==> src/rtl/bash_hash_params_pkg.sv <==
// rtl/bash_hash_params_pkg.sv - bash-f shared parameters, round constants and controller state type
package bash_hash_params_pkg;

  // Sponge state lane width; every round constant is one lane
  localparam int SLEN = 64;

  // Rounds per bash-f permutation
  localparam int BASH_F_ROUNDS = 24;

  // Feedback polynomial of the round-constant LFSR (arithmetic word order)
  localparam logic [SLEN-1:0] BASH_F_CONST = 64'hDC2BE1997FE0D8AE;

  // First round constant C1, held in bash_f_c byte order
  localparam logic [SLEN-1:0] BASH_F_C1 = 64'hB194BAC80A08F53B;

  typedef enum logic [1:0] {
    BF_IDLE,
    BF_RUN,
    BF_DONE
  } bash_f_ctrl_state_t;

  // Converts between bash_f_c byte order and arithmetic word order (self-inverse)
  function automatic logic [SLEN-1:0] bash_byte_swap(input logic [SLEN-1:0] x);
    logic [SLEN-1:0] y;
    y = '0;
    for (int b = 0; b < SLEN / 8; b++) begin
      y[8*b +: 8] = x[SLEN - 8 - 8*b +: 8];
    end
    return y;
  endfunction

endpackage

==> src/rtl/bash_f_c.sv <==
// rtl/bash_f_c.sv - bash-f round constant step C_i -> C_(i+1)
module bash_f_c
  import bash_hash_params_pkg::*;
(
  input  logic [SLEN-1:0] c_i,
  output logic [SLEN-1:0] c_o
);

  logic [SLEN-1:0] word;
  logic [SLEN-1:0] word_next;

  // Galois LFSR step on the arithmetic word: shift right, fold in the polynomial when the LSB was set
  always_comb begin
    word      = bash_byte_swap(c_i);
    word_next = {1'b0, word[SLEN-1:1]} ^ (word[0] ? BASH_F_CONST : '0);
    c_o       = bash_byte_swap(word_next);
  end

endmodule

==> src/rtl/bash_f_round_ctrl.sv <==
// rtl/bash_f_round_ctrl.sv - bash-f round sequencer; optional abort_i via BASH_F_CTRL_ABORT_EN
module bash_f_round_ctrl
  import bash_hash_params_pkg::*;
#(
  parameter  int ROUNDS = BASH_F_ROUNDS,
  localparam int CNT_W  = $clog2(ROUNDS)
) (
  input  logic             clk_i,
  input  logic             rst_i,
  input  logic             start_i,
  output logic             ready_o,
  output logic             busy_o,
  output logic             round_vld_o,
  input  logic             round_rdy_i,
  output logic [CNT_W-1:0] round_idx_o,
  output logic [SLEN-1:0]  rc_o,
  output logic             last_o,
`ifdef BASH_F_CTRL_ABORT_EN
  input  logic             abort_i,
`endif
  output logic             done_o
);

  localparam logic [CNT_W-1:0] CNT_LAST = CNT_W'(ROUNDS - 1);

  bash_f_ctrl_state_t state_q;
  bash_f_ctrl_state_t state_d;

  logic [CNT_W-1:0] cnt_q;
  logic [SLEN-1:0]  rc_q;
  logic [SLEN-1:0]  rc_step;

  logic start_acc;
  logic round_acc;
  logic cnt_last;
  logic abort_run;

  // Constant generator lives only in the next-value path; rc_o stays a flop output
  bash_f_c u_bash_f_c (
    .c_i (rc_q),
    .c_o (rc_step)
  );

  // Handshake qualifiers shared by the FSM and the counter/constant registers
  always_comb begin
    start_acc = start_i & ((state_q == BF_IDLE) | (state_q == BF_DONE));
    cnt_last  = (cnt_q == CNT_LAST);
`ifdef BASH_F_CTRL_ABORT_EN
    abort_run = abort_i & (state_q == BF_RUN);
`else
    abort_run = 1'b0;
`endif
    // abort outranks a concurrent round accept
    round_acc = (state_q == BF_RUN) & round_rdy_i & ~abort_run;
  end

  // State register
  always_ff @(posedge clk_i or posedge rst_i) begin
    if (rst_i) begin
      state_q <= BF_IDLE;
    end else begin
      state_q <= state_d;
    end
  end

  // Next-state logic; DONE lasts one cycle unless a new start chains straight into RUN
  always_comb begin
    state_d = state_q;
    unique case (state_q)
      BF_IDLE: begin
        if (start_acc) state_d = BF_RUN;
      end
      BF_RUN: begin
        if (abort_run)                  state_d = BF_IDLE;
        else if (round_acc && cnt_last) state_d = BF_DONE;
      end
      BF_DONE: begin
        state_d = start_acc ? BF_RUN : BF_IDLE;
      end
      default: state_d = BF_IDLE;
    endcase
  end

  // Round counter and constant: rewound on start/abort/last, stepped on every other accept
  always_ff @(posedge clk_i or posedge rst_i) begin
    if (rst_i) begin
      cnt_q <= '0;
      rc_q  <= BASH_F_C1;
    end else if (start_acc || abort_run || (round_acc && cnt_last)) begin
      cnt_q <= '0;
      rc_q  <= BASH_F_C1;
    end else if (round_acc) begin
      cnt_q <= cnt_q + 1'b1;
      rc_q  <= rc_step;
    end
  end

  // Outputs decoded from state; index and constant come straight from their flops
  always_comb begin
    ready_o     = (state_q == BF_IDLE) | (state_q == BF_DONE);
    busy_o      = (state_q == BF_RUN);
    round_vld_o = (state_q == BF_RUN);
    done_o      = (state_q == BF_DONE);
    last_o      = (state_q == BF_RUN) & cnt_last;
    round_idx_o = cnt_q;
    rc_o        = rc_q;
  end

endmodule

==> config.mk <==
export PLATFORM = ihp-sg13g2
export DESIGN_NAME = bash_f_round_ctrl
export DESIGN_NICKNAME = d
export VERILOG_FILES = /design/src/rtl/bash_hash_params_pkg.sv /design/src/rtl/bash_f_c.sv /design/src/rtl/bash_f_round_ctrl.sv
export SDC_FILE = /design/constraint.sdc
export NUM_CORES = 1
export LEC_CHECK = 0
export BUFFER_PORTS_ARGS = -buffer_cell sg13g2_buf_2
export CAP_MARGIN = 10
export CORE_ASPECT_RATIO = 0.7
export CORE_UTILIZATION = 30
export CTS_BUF_LIST = sg13g2_buf_4 sg13g2_buf_8
export CTS_CLUSTER_DIAMETER = 80
export DETAILED_ROUTE_END_ITERATION = 10
export SLEW_MARGIN = 20
export SYNTH_ARGS = -nofsm -noshare
export SYNTH_HDL_FRONTEND = slang
export SYNTH_SLANG_ARGS = --single-unit
==> constraint.sdc <==
create_clock -name clk_i -period 1.47 [get_ports clk_i]
set_input_delay 0 -clock clk_i [delete_from_list [all_inputs] [get_ports clk_i]]
set_output_delay 0 -clock clk_i [all_outputs]
set_load 0.02 [all_outputs]
# Word-level counts from Yosys, hierarchy flattened
# Cells that the tools add are included.
dict set report totals {
  input_bits 4
  regBits 71
}
dict set report classes {
  n_eq_ne 5
  reduce_logical 5
  n_bitwise 5
  mux 9
  n_addsub 1
}
# operator n
set ops {}
lappend ops {{64-bit two-way mux} 3}
lappend ops {{63-bit by 64-bit XOR with 64-bit output} 1}
lappend ops {{5-bit two-way mux} 2}
lappend ops {{2-bit one-hot mux with 3 select lines} 1}
lappend ops {{5-bit by 1-bit adder with 5-bit output (second input constant)} 1}
lappend ops {{5-bit == test (second input constant)} 1}
lappend ops {{2-bit two-way mux} 2}
lappend ops {{1-bit bitwise AND} 3}
lappend ops {{2-bit by 1-bit == test with 1-bit output (second input constant)} 1}
lappend ops {{2-bit == test (second input constant)} 1}
lappend ops {{2-bit logical NOT} 1}
lappend ops {{2-bit by 1-bit != test with 1-bit output (second input constant)} 1}
lappend ops {{2-bit != test (second input constant)} 1}
lappend ops {{2-bit AND reduction} 1}
lappend ops {{2-bit nonzero test} 1}
lappend ops {{1-bit logical AND} 1}
lappend ops {{1-bit logical OR} 1}
lappend ops {{1-bit two-way mux} 1}
lappend ops {{1-bit bitwise OR} 1}

# Logic depth before layout (Yosys ltp)
# Gate-level depths: netlist of run 1.
dict set report depth {
  ltp_word 5
  ltp_mapped 7
  mapped_depth_nobuf 4
}

# Cells and area by module
# From an unflattened synthesis of run 1, not the netlist that was laid out.
dict set report hier_totals {
  hier_cells 388
  area_unflattened_um2 6664.2
}
# module cells_each n_inst area_per_inst_um2
set modules_own_cells {}
lappend modules_own_cells {bash_f_round_ctrl 320 1 5764.3}
lappend modules_own_cells {bash_f_c 68 1 899.9}

# Least setup slack after synthesis of run 1
# Ideal clock, no wire load.
dict set report synth_timing {
  path_kind {reg2reg}
  from {reg cnt_q[0] (netlist: round_idx_o[0])}
  to {reg rc_q[0] (netlist: rc_o[0])}
  setup_slack_ns 0.440
  path_buffers 2
  arrival_ns 0.907
  stages_incl_launch_ff 6
  cell_sequence {dfrbpq_1 nand3_1 nor4_2 buf_2 buf_2 o21ai_1}
}
dict set report synth_via {
  elab_chain_len 4
  word_cells_on_any_way 5
  classes_between {eq/ne (1); mux (1); reduce/logical (3)}
}
# element line_no
set synth_lines {}
lappend synth_lines {{start, declared} bash_f_round_ctrl.sv:29} ;# logic [CNT_W-1:0] cnt_q;
lappend synth_lines {{start signal, assigned} bash_f_round_ctrl.sv:93} ;# cnt_q <= cnt_q + 1'b1;
lappend synth_lines {{5-bit == test *} bash_f_round_ctrl.sv:47} ;# cnt_last = (cnt_q == CNT_LAST);
lappend synth_lines {{1-bit logical AND *} bash_f_round_ctrl.sv:89} ;# end else if (start_acc || abort_run || (round_acc && cnt_last)) begin
lappend synth_lines {{1-bit logical OR *} bash_f_round_ctrl.sv:89}
lappend synth_lines {{64-bit two-way mux / 2-bit nonzero test (equally long branches)} --}
lappend synth_lines {{end signal, assigned} bash_f_round_ctrl.sv:94} ;# rc_q <= rc_step;
lappend synth_lines {{end, declared} bash_f_round_ctrl.sv:30} ;# logic [SLEN-1:0] rc_q;
# Mark *: on every way between the ends. The rest lies on a longest branch, timed or not.
# A chain may end at the register's enable or synchronous reset.

# Worst setup path in the final report of run 1
dict set report layout_timing {
  from {reg cnt_q[0] (netlist: round_idx_o[0])}
  to {reg rc_q[44] (netlist: rc_o[44])}
}
# The elaborated chain is that of the path after synthesis.

==> results.sh, run 1 <==
export IMPL_fanout_violations=1
export IMPL_maxCapViolCount=0
export IMPL_worst_path_max_fanout=8
export IMPL_p_comb_share_pct=34.2
export IMPL_wl_per_cell_microns=26.13
export IMPL_metal4WireLength_microns=108
export IMPL_hold_class="primary input to flip-flop"
export IMPL_worst_slew_pin_slew_ps=264.5
export IMPL_drive_gt1_share_pct=20.49
export IMPL_syn2layout_area_growth_pct=22.12
export IMPL_ys_types=20
export IMPL_worst_hold_slack_ps=100.6
export IMPL_violations="max-fanout violations"
export IMPL_setup_viol_count_final=0
export IMPL_dpl_cell_area_sq_um=7408
export IMPL_overflow=0
export IMPL_fillCellCount=1367
export IMPL_dr_pass1_iters=4
export IMPL_crit_path_start_kind="flip-flop"
export IMPL_vias=2991
export IMPL_vias_per_cell=5.676
export IMPL_place_congestion=0.5107
export IMPL_antenna_found_initial=0
export IMPL_die_x_microns=210.2
export IMPL_grt_max_degree=17
export IMPL_hpwl_microns=10670
export IMPL_syn_area_sq_um=6448
export IMPL_crit_required_ps=1570
export IMPL_timing_final_crit_share_pct=81.73
export IMPL_switchingPower_uw=2754
export IMPL_grt_pass1_wl_microns=22070
export IMPL_crit_top_cell="buf_1"
export IMPL_synth_top_area_share_pct=53.94
export IMPL_coreArea_sq_um=21130
export IMPL_die_area_sq_um=33140
export IMPL_ys_flop_type="dfrbpq_1"
export IMPL_die_h_microns=157.7
export IMPL_worstSetupPathType="flip-flop to flip-flop"
export IMPL_initialDrtViolationCount=223
export IMPL_cts_tree="built"
export IMPL_metal2_length_microns=7286
export IMPL_ys_top_cells_by_area="dfrbpq_1 (54%), nand3_1 (10%), o21ai_1 (9.6%)"
export IMPL_finClkSkew_ps=3.561
export IMPL_fmax_mhz=832.3
export IMPL_design_area_sq_um=7875
export IMPL_synth_avg_cell_area_sq_um=16.45
export IMPL_htreeDepth=4
export IMPL_numClockSinks=71
export IMPL_yosysWarnings=1
export IMPL_finalHoldViolCount=0
export IMPL_cp_slowest_stage_delay_ps=240
export IMPL_worstSetupEndpointType="flip-flop"
export IMPL_wl_metal3_microns=6376
export IMPL_nWellTaps=0
export IMPL_ys_seq_area_share_pct=53.94
export IMPL_grt_pass1_vias=3278
export IMPL_ys_ff_latch=71
export IMPL_path_buf_inv=2
export IMPL_switching_share_pct=31.21
export IMPL_routed_wl_microns=13770
export IMPL_p_per_area_nw_per_um2=1121
export IMPL_port_buffer_count=77
export IMPL_synth_most_common_cell="nand3_1"
export IMPL_fin_util_pct=37.26
export IMPL_num_rows=32
export IMPL_p_clk_share_pct=16.0
export IMPL_sequentialPowerShare_pct=49.8
export IMPL_drc=0
export IMPL_total_power_uw=8824
export IMPL_cp_data_arrival_time_ps=1300
export IMPL_relSlewSlack_pct=89.45
export IMPL_cp_top_family="buffers and inverters"
export IMPL_crit_chain="nand3_1 > nor4_2 > buf_1 > buf_1 > o21ai_1"
export IMPL_pin_count=78
export IMPL_clk_path_buf_depth=2
export IMPL_path_clk_slew_ps=30
export IMPL_p_int_uw=6069
export IMPL_drv_slew=0
export IMPL_finish_net_count=524
export IMPL_antenna_diode_count=0
export IMPL_rsz0062_at_grt="false"
export IMPL_cts_root_buffer="buf_8"
export IMPL_p_leak_uw=0.8691
export IMPL_final_antenna_net_count=0
export IMPL_worstSkewPairLatency_ps=230
export IMPL_synthCells=392
export IMPL_start_util_pct=30.51
export IMPL_yosys_area_top_type="dfrbpq_1"
export IMPL_fin_crit_ps=1201
export IMPL_vdd_drop_max_mv=8.866
export IMPL_cp_slowest_cell="dfrbpq_1"
export IMPL_grt_usage_pct=5.952
export IMPL_syn_nets=396
export IMPL_status="finished with violations"
export IMPL_synth_common_cells="nand3_1 (72), dfrbpq_1 (71), o21ai_1 (68)"
export IMPL_cts_buffers=17
export IMPL_fin_setup_tns_ps=0
## cell families (layout without fill, tap and decap cells)
kind of cell,count (synthesis),count (layout),share of synthesized area (%)
and+or+nand+nor,144,144,20.63
xor gates and xnor gates,35,35,7.879
buffers and inverters,70,205,7.203
muxes,1,1,0.2814
DFF,71,71,53.94
AOI/OAI and AO/OA,71,71,10.07
## power by group through the flow
stage	Combinational, uW	Sequential, uW	Clock, uW
after floorplan	1700	4550	0
after global placement	2990	4400	0
after detailed placement	3060	4430	0
after CTS	3070	4420	1430
after global routing	3360	4510	1520
final	3010	4400	1410
## placed cells by master (no fill, tap or decap)
cell type      instances
buf_2                 86
nand3_1               72
dfrbpq_1              71
o21ai_1               68
buf_1                 54
nand2b_1              44
inv_1                 43
xor2_1                20
buf_8                 18
or2_1                 16
xnor2_1               15
a22oi_1                3
buf_4                  3
or3_1                  2
nand2_1                2
nor2b_1                2
and2_1                 2
nor4_2                 1
nand3b_1               1
nor2_1                 1
or4_1                  1
mux2_1                 1
dlygate4sd3_1          1
## flip-flops by register name, summed over array words and instances (netlist names)
signal and flops:
round_idx_o 5, state_q 2, rc_o 64
## stage by stage
step / setup WS, ps / cells
after global placement: 320.8 / 500
after floorplan: 24.40 / 392
after global routing: 136.7 / 527
after CTS: 245.8 / 527
after detailed placement: 252.2 / 500
final: 268.5 / 527
## routing by layer
metal / share of wire (%) / track usage [%] / vias up
Metal1: - / - / 1615
Metal2: 53 / 14.69 / 1356
Metal3: 46 / 9.763 / 20
Metal4: 0.78 / 0 / 0
Metal5: 0 / 0 / -
## area by class of cell
| type | instances | area, sq um | area share, % |
|---|---|---|---|
| flip-flops and latches | 71 | 3478 | 44.17 |
| clock inverters | 9 | 48.99 | 0.6221 |
| clock buffers | 17 | 401.0 | 5.092 |
| multi-input cells | 251 | 2506 | 31.82 |
| repair buffers | 145 | 1256 | 15.94 |
| inverters | 34 | 185.1 | 2.350 |
## worst reg2reg max path: stages (launching register included)
cell and delay [ps]:
dfrbpq_1 240, nand3_1 160, nor4_2 140, buf_1 210, buf_1 220, o21ai_1 110
## final timing paths
path | start | endpoint | slack [ps] | depth (start not counted)
setup / recovery | round_idx_o[0]$_DFFE_PP0P_ | rc_o[44]$_DFFE_PP1P_ | 270 | 5
hold / removal | round_rdy_i | rc_o[62]$_DFFE_PP0P_ | 100 | 4
setup reg to reg | round_idx_o[0]$_DFFE_PP0P_ | rc_o[44]$_DFFE_PP1P_ | 270 | 5
hold reg to reg | rc_o[45]$_DFFE_PP1P_ | rc_o[45]$_DFFE_PP1P_ | 290 | 2
max in group asynchronous | rst_i | rc_o[44]$_DFFE_PP1P_ | 880 | 4
min in group asynchronous | rst_i | rc_o[3]$_DFFE_PP1P_ | 120 | 2
## repair_timing
action | in CTS | in global routing
hold endpoints to repair | 2 | 0
setup buffers | 0 | 0
resized for setup | 0 | 0
hold buffers | 1 | 0
No activity file was read; power rests on OpenSTA's default activity.
==> run 2: changes to the inputs <==
--- a/config.mk
+++ b/config.mk
@@ -5,6 +5,7 @@
 export SDC_FILE = /design/constraint.sdc
 export NUM_CORES = 1
 export LEC_CHECK = 0
+export ABC_AREA = 1
 export BUFFER_PORTS_ARGS = -buffer_cell sg13g2_buf_2
 export CAP_MARGIN = 10
 export CORE_ASPECT_RATIO = 0.7
==> constraint.sdc (replaced) <==
create_clock -name clk_i -period 1.2 [get_ports clk_i]
set_input_delay 0 -clock clk_i [delete_from_list [all_inputs] [get_ports clk_i]]
set_output_delay 0 -clock clk_i [all_outputs]
set_load 0.02 [all_outputs]
==> results.sh, run 2 <==
export IMPL_status="finished with violations"
export IMPL_violations="max-fanout violations"
export IMPL_routed_wl_microns=13890
export IMPL_fin_crit_ps=1119
export IMPL_drive_gt1_share_pct=23.94
export IMPL_synth_top_area_share_pct=53.53
export IMPL_antenna_diode_count=0
export IMPL_hpwl_microns=10730
export IMPL_syn_nets=412
export IMPL_die_area_sq_um=33350
export IMPL_setup_viol_count_final=0
export IMPL_final_common_cell="nand2_1"
export IMPL_syn2layout_area_growth_pct=21.45
export IMPL_maxCapViolCount=0
export IMPL_endpoint="rc_o[13]$_DFFE_PP1P_"
export IMPL_r2r_end="rc_o[13]$_DFFE_PP1P_"
export IMPL_placedCellCount=515
export IMPL_synthCells=408
export IMPL_crit_required_ps=1310
export IMPL_die_x_microns=210.9
export IMPL_worstSetupPathType="flip-flop to flip-flop"
export IMPL_p_leak_uw=0.8694
export IMPL_drv_slew=0
export IMPL_grt_pass1_wl_microns=21800
export IMPL_wl_per_cell_microns=25.58
export IMPL_worst_path_max_fanout=8
export IMPL_yosys_area_top_type="dfrbpq_1"
export IMPL_finish_net_count=540
export IMPL_drc=0
export IMPL_grt_pass1_vias=3204
export IMPL_worstSkewPairLatency_ps=230
export IMPL_num_rows=32
export IMPL_startpoint="round_idx_o[1]$_DFFE_PP0P_"
export IMPL_synth_avg_cell_area_sq_um=15.92
export IMPL_overflow=0
export IMPL_rsz0062_at_grt="false"
export IMPL_synth_common_cells="nand2_1 (134), dfrbpq_1 (71), inv_1 (46)"
export IMPL_final_antenna_net_count=0
export IMPL_ys_types=18
export IMPL_grtUsagemetal3_pct=10.35
export IMPL_numClockSinks=71
export IMPL_wl_metal3_microns=6936
export IMPL_worst_hold_slack_ps=47.63
export IMPL_die_h_microns=158.1
export IMPL_grt_max_degree=17
export IMPL_ys_top_cells_by_area="dfrbpq_1 (54%), nand2_1 (15%), nand4_1 (5.2%)"
export IMPL_path_clk_slew_ps=30
export IMPL_start_util_pct=30.66
export IMPL_clk_path_buf_depth=2
export IMPL_port_buffer_count=77
export IMPL_synth_most_common_cell="nand2_1"
export IMPL_cts_root_buffer="buf_8"
export IMPL_worst_slew_pin_slew_ps=266.4
export IMPL_ys_seq_area_share_pct=53.53
export IMPL_worstSetupEndpointType="flip-flop"
export IMPL_seqCellArea_sq_um=3480
export IMPL_cp_data_arrival_time_ps=1220
export IMPL_timing_final_crit_share_pct=93.25
export IMPL_finalHoldViolCount=0
export IMPL_yosysWarnings=1
export IMPL_fmax_mhz=893.7
export IMPL_largest_register_ff_count=64
export IMPL_nWellTaps=0
export IMPL_antenna_found_initial=0
export IMPL_cts_buffers=17
export IMPL_mostFrequentLayoutCells="nand2_1 (133), buf_2 (91), dfrbpq_1 (70)"
export IMPL_fillCellCount=1384
export IMPL_p_per_area_nw_per_um2=1403
export IMPL_r2r_start="round_idx_o[1]$_DFFE_PP0P_"
export IMPL_multi_input_area_sq_um=2335
export IMPL_initialDrtViolationCount=122
export IMPL_vdd_drop_max_mv=15.31
export IMPL_vias=2982
export IMPL_relSlewSlack_pct=89.38
export IMPL_r2r_cells=8
export IMPL_htreeDepth=4
export IMPL_fanout_violations=1
export IMPL_metal2_length_microns=6869
export IMPL_syn_area_sq_um=6497
export IMPL_use_metal4_pct=0
export IMPL_top_usage_layer="Metal2"
export IMPL_finClkSkew_ps=4.376
export IMPL_ys_flop_type="dfrbpq_1"
export IMPL_finalNonFillerCells=543
export IMPL_pin_count=78
export IMPL_ys_ff_latch=71
export IMPL_crit_path_start_kind="flip-flop"
export IMPL_place_congestion=0.5126
export IMPL_cts_tree="built"
export IMPL_vias_per_cell=5.492
export IMPL_fin_setup_tns_ps=0
export IMPL_use_metal2_pct=13.38
export IMPL_coreArea_sq_um=21190
export IMPL_grt_usage_pct=5.845
export IMPL_metal4WireLength_microns=84
export IMPL_ff2ff_setup_slack_ps=80
export IMPL_hold_class="primary input to async pin"
export IMPL_dr_pass1_iters=4
==> run 2: cell types whose count changed in the layout (fill, tap and decap cells not counted), sizes merged, moves of 7 or more <==
cell	previous run	this run
nand2	2	138
o21ai	68	37
nor2	1	8
nand4	0	31
or2	16	0
inv	43	58
nand2b	44	0
nand3	72	4
==> run 2: stage by stage <==
step,power [uW],utilization [%],cell area [sq um],setup slack (ps)
after floorplan,7868,-,6499,227.0
after global placement,9305,34.94,7405,52.87
after detailed placement,9416,34.94,7405,33.78
after CTS,11180,37.10,7862,8.133
after global routing,11740,37.23,7891,0.7633
final,11070,37.23,7891,81.03
==> run 2: logic make-up after synthesis <==
group / after synthesis / synth area share [%]
compound gates: 39 / 5.445
xor+xnor: 35 / 7.819
buf+inv: 80 / 10.58
flops: 71 / 53.53
simple gates: 183 / 22.62
==> run 2: area by class of cell <==
cell class                 count  area share (%)
multi-input combinational    257           29.59
timing repair buffer         140           17.13
clock inverter                 9          0.6208
sequential                    71           44.10
clock buffer                  17           5.082
inverter                      49           3.472
==> run 2: power by group <==
part / switching, uW / internal (uW) / total (uW)
Sequential: 620 / 4770 / 5390
Combinational: 2220 / 1730 / 3950
Clock: 677 / 1050 / 1730
Total: 3510 / 7550 / 11100
==> run 2: worst min-delay path by stage <==
stage | startpoint | to | slack [ps] | cells past startpoint
6_report | rst_i | rc_o[4]$_DFFE_PP1P_ | 50 | 2
5_1_grt | rst_i | rc_o[2]$_DFFE_PP0P_ | 40 | 2
4_1_cts | rst_i | rc_o[4]$_DFFE_PP1P_ | 40 | 2
3_5_place_dp | rc_o[31]$_DFFE_PP0P_ | rc_o[31] | 280 | 1
3_3_place_gp | rc_o[26]$_DFFE_PP0P_ | rc_o[26] | 280 | 1
2_1_floorplan | round_rdy_i | state_q[1]$_DFFE_PP0P_ | 190 | 3
==> run 2: repair_timing <==
action / 4_1_cts / 5_1_grt
endpoints found under the hold margin: 0 / 0
resized for setup: 0 / 9
pin swaps: 1 / 2
setup buffers: 1 / 1
endpoints found under the setup margin: 1 / 43
hold buffers: 0 / 0
==> run 2: critical path, stage by stage (launching register included) <==
cell and delay (ps):
dfrbpq_1 220, nand2_2 90, nor2b_2 100, nand3_1 140, buf_1 100, nand2_2 40, buf_8 90, buf_2 130
o21ai_1 80
==> run 2: metal layers <==
metal	up-vias	share of wire, %
Metal5	-	0
Metal4	0	0.60
Metal3	21	50
Metal2	1354	49
Metal1	1607	-
==> run 3: changes to the inputs <==
--- a/config.mk
+++ b/config.mk
@@ -8,11 +8,12 @@
 export ABC_AREA = 1
 export BUFFER_PORTS_ARGS = -buffer_cell sg13g2_buf_2
 export CAP_MARGIN = 10
-export CORE_ASPECT_RATIO = 0.7
 export CORE_UTILIZATION = 30
 export CTS_BUF_LIST = sg13g2_buf_4 sg13g2_buf_8
 export CTS_CLUSTER_DIAMETER = 80
 export DETAILED_ROUTE_END_ITERATION = 10
+export PLACE_DENSITY = 0.61
+export RECOVER_POWER = 25
 export SLEW_MARGIN = 20
 export SYNTH_ARGS = -nofsm -noshare
 export SYNTH_HDL_FRONTEND = slang
==> results.sh, run 3 (synthesis results as in run 2) <==
export IMPL_status="finished with violations"
export IMPL_violations="max-fanout violations"
export IMPL_worst_slew_pin_slew_ps=242.8
export IMPL_worstSetupPathType="flip-flop to flip-flop"
export IMPL_grt_pass1_wl_microns=21440
export IMPL_seqCellArea_sq_um=3478
export IMPL_cp_data_arrival_time_ps=1230
export IMPL_crit_path_start_kind="flip-flop"
export IMPL_metal4WireLength_microns=133
export IMPL_fmax_mhz=889.3
export IMPL_vias_per_cell=5.469
export IMPL_finalHoldViolCount=0
export IMPL_drc=0
export IMPL_design_area_sq_um=7951
export IMPL_mostFrequentLayoutCells="nand2_1 (133), buf_2 (95), dfrbpq_1 (71)"
export IMPL_nWellTaps=0
export IMPL_final_antenna_net_count=0
export IMPL_worstSkewPairLatency_ps=230
export IMPL_vias=3008
export IMPL_fin_crit_ps=1125
export IMPL_die_x_microns=182.2
export IMPL_vdd_drop_max_mv=11.53
export IMPL_grt_max_degree=17
export IMPL_cts_root_buffer="buf_8"
export IMPL_dp_slack_ps=-70.76
export IMPL_num_rows=38
export IMPL_drv_slew=0
export IMPL_maxCapViolCount=0
export IMPL_startpoint="state_q[0]$_DFFE_PP0P_"
export IMPL_cts_buffers=17
export IMPL_r2r_start="state_q[0]$_DFFE_PP0P_"
export IMPL_largest_register_ff_count=64
export IMPL_worst_path_max_fanout=8
export IMPL_coreArea_sq_um=21100
export IMPL_routed_wl_microns=13690
export IMPL_fin_util_pct=37.68
export IMPL_crit_required_ps=1310
export IMPL_grt_usage_pct=5.734
export IMPL_timing_final_crit_share_pct=93.71
export IMPL_fanout_violations=1
export IMPL_overflow=0
export IMPL_p_leak_uw=0.8629
export IMPL_die_area_sq_um=33180
export IMPL_place_congestion=0.5006
export IMPL_hold_class="primary input to async pin"
export IMPL_fin_ws_ps=75.49
export IMPL_relSlewSlack_pct=90.32
export IMPL_htreeDepth=4
export IMPL_cts_tree="built"
export IMPL_numClockSinks=71
export IMPL_multi_input_area_sq_um=2335
export IMPL_antenna_diode_count=0
export IMPL_initialDrtViolationCount=169
export IMPL_final_common_cell="nand2_1"
export IMPL_finClkSkew_ps=4.861
export IMPL_wl_metal3_microns=6308
export IMPL_die_h_microns=182.2
export IMPL_r2r_cells=7
export IMPL_dpl_cell_area_sq_um=7466
export IMPL_clk_path_buf_depth=2
export IMPL_setup_viol_count_final=0
export IMPL_dr_pass1_iters=4
export IMPL_drive_gt1_share_pct=24.36
export IMPL_syn2layout_area_growth_pct=22.37
export IMPL_metal2_length_microns=7246
export IMPL_p_per_area_nw_per_um2=1396
export IMPL_finish_net_count=547
export IMPL_port_buffer_count=77
export IMPL_fillCellCount=1372
export IMPL_worstSetupEndpointType="flip-flop"
export IMPL_grt_pass1_vias=3167
export IMPL_hpwl_microns=10640
export IMPL_wl_per_cell_microns=24.89
export IMPL_antenna_found_initial=0
export IMPL_start_util_pct=30.80
export IMPL_path_clk_slew_ps=30
export IMPL_pin_count=78
[run 3: changes by cell type in the layout (fill, tap and decap cells not counted), sizes merged]
cell  change
buf       +7
[run 3: through the flow]
step / cells / hold slack [ps] / power (uW) / setup TNS, ps
floorplan: 408 / 191.9 / 7868 / 0
global placement: 517 / 276.2 / 9366 / 0
finish: 550 / 98.55 / 11100 / 0
CTS: 548 / 37.09 / 11240 / -25.03
detailed placement: 520 / 276.2 / 9458 / -401.7
global route: 550 / 111.0 / 11790 / -28.14
[run 3: per-layer routing]
layer	vias to the layer above	GRT usage [%]	part of all wire, %
Metal1	1625	-	-
Metal3	25	9.410	46
Metal2	1358	14.01	53
Metal4	0	0	0.97
Metal5	-	0	0
[run 3: critical path: stages (launching register included)]
cell and delay (ps):
dfrbpq_1 220, nand3_1 150, nand2_2 80, buf_8 100, buf_8 70, buf_1 150
nand4_1 170, nand2_1 60
[run 3: area by class of cell]
| cell class | instances | share of cell area (%) |
|---|---|---|
| clock buffers | 17 | 5.043 |
| clock inverters | 9 | 0.6162 |
| inverters | 49 | 3.423 |
| multi-input cells | 257 | 29.37 |
| flip-flops and latches | 71 | 43.75 |
| repair buffers | 147 | 17.80 |
[run 3: what timing repair did]
item                                   in CTS  in global routing
setup buffers                               2                  2
pin swaps                                   1                  2
resized for setup                           2                  8
setup endpoints to repair                  24                 48
hold buffers                                0                  0
endpoints found under the hold margin       0                  0
[run 3: path summary, 6_finish.rpt]
| path | to | slack, ps |
|---|---|---|
| setup / recovery | rc_o[0]$_DFFE_PP1P_ | 80 |
| min in group clk_i | round_idx_o[2]$_DFFE_PP0P_ | 110 |
| hold / removal | rc_o[37]$_DFFE_PP0P_ | 100 |
| setup reg to reg | rc_o[0]$_DFFE_PP1P_ | 80 |
| hold reg to reg | rc_o[50]$_DFFE_PP1P_ | 290 |
| max in group asynchronous | rc_o[23]$_DFFE_PP0P_ | 560 |
[run 3: power by group]
group          internal (uW)  switching, uW
Combinational           1790           2190
Sequential              4770            615
Clock                   1050            681
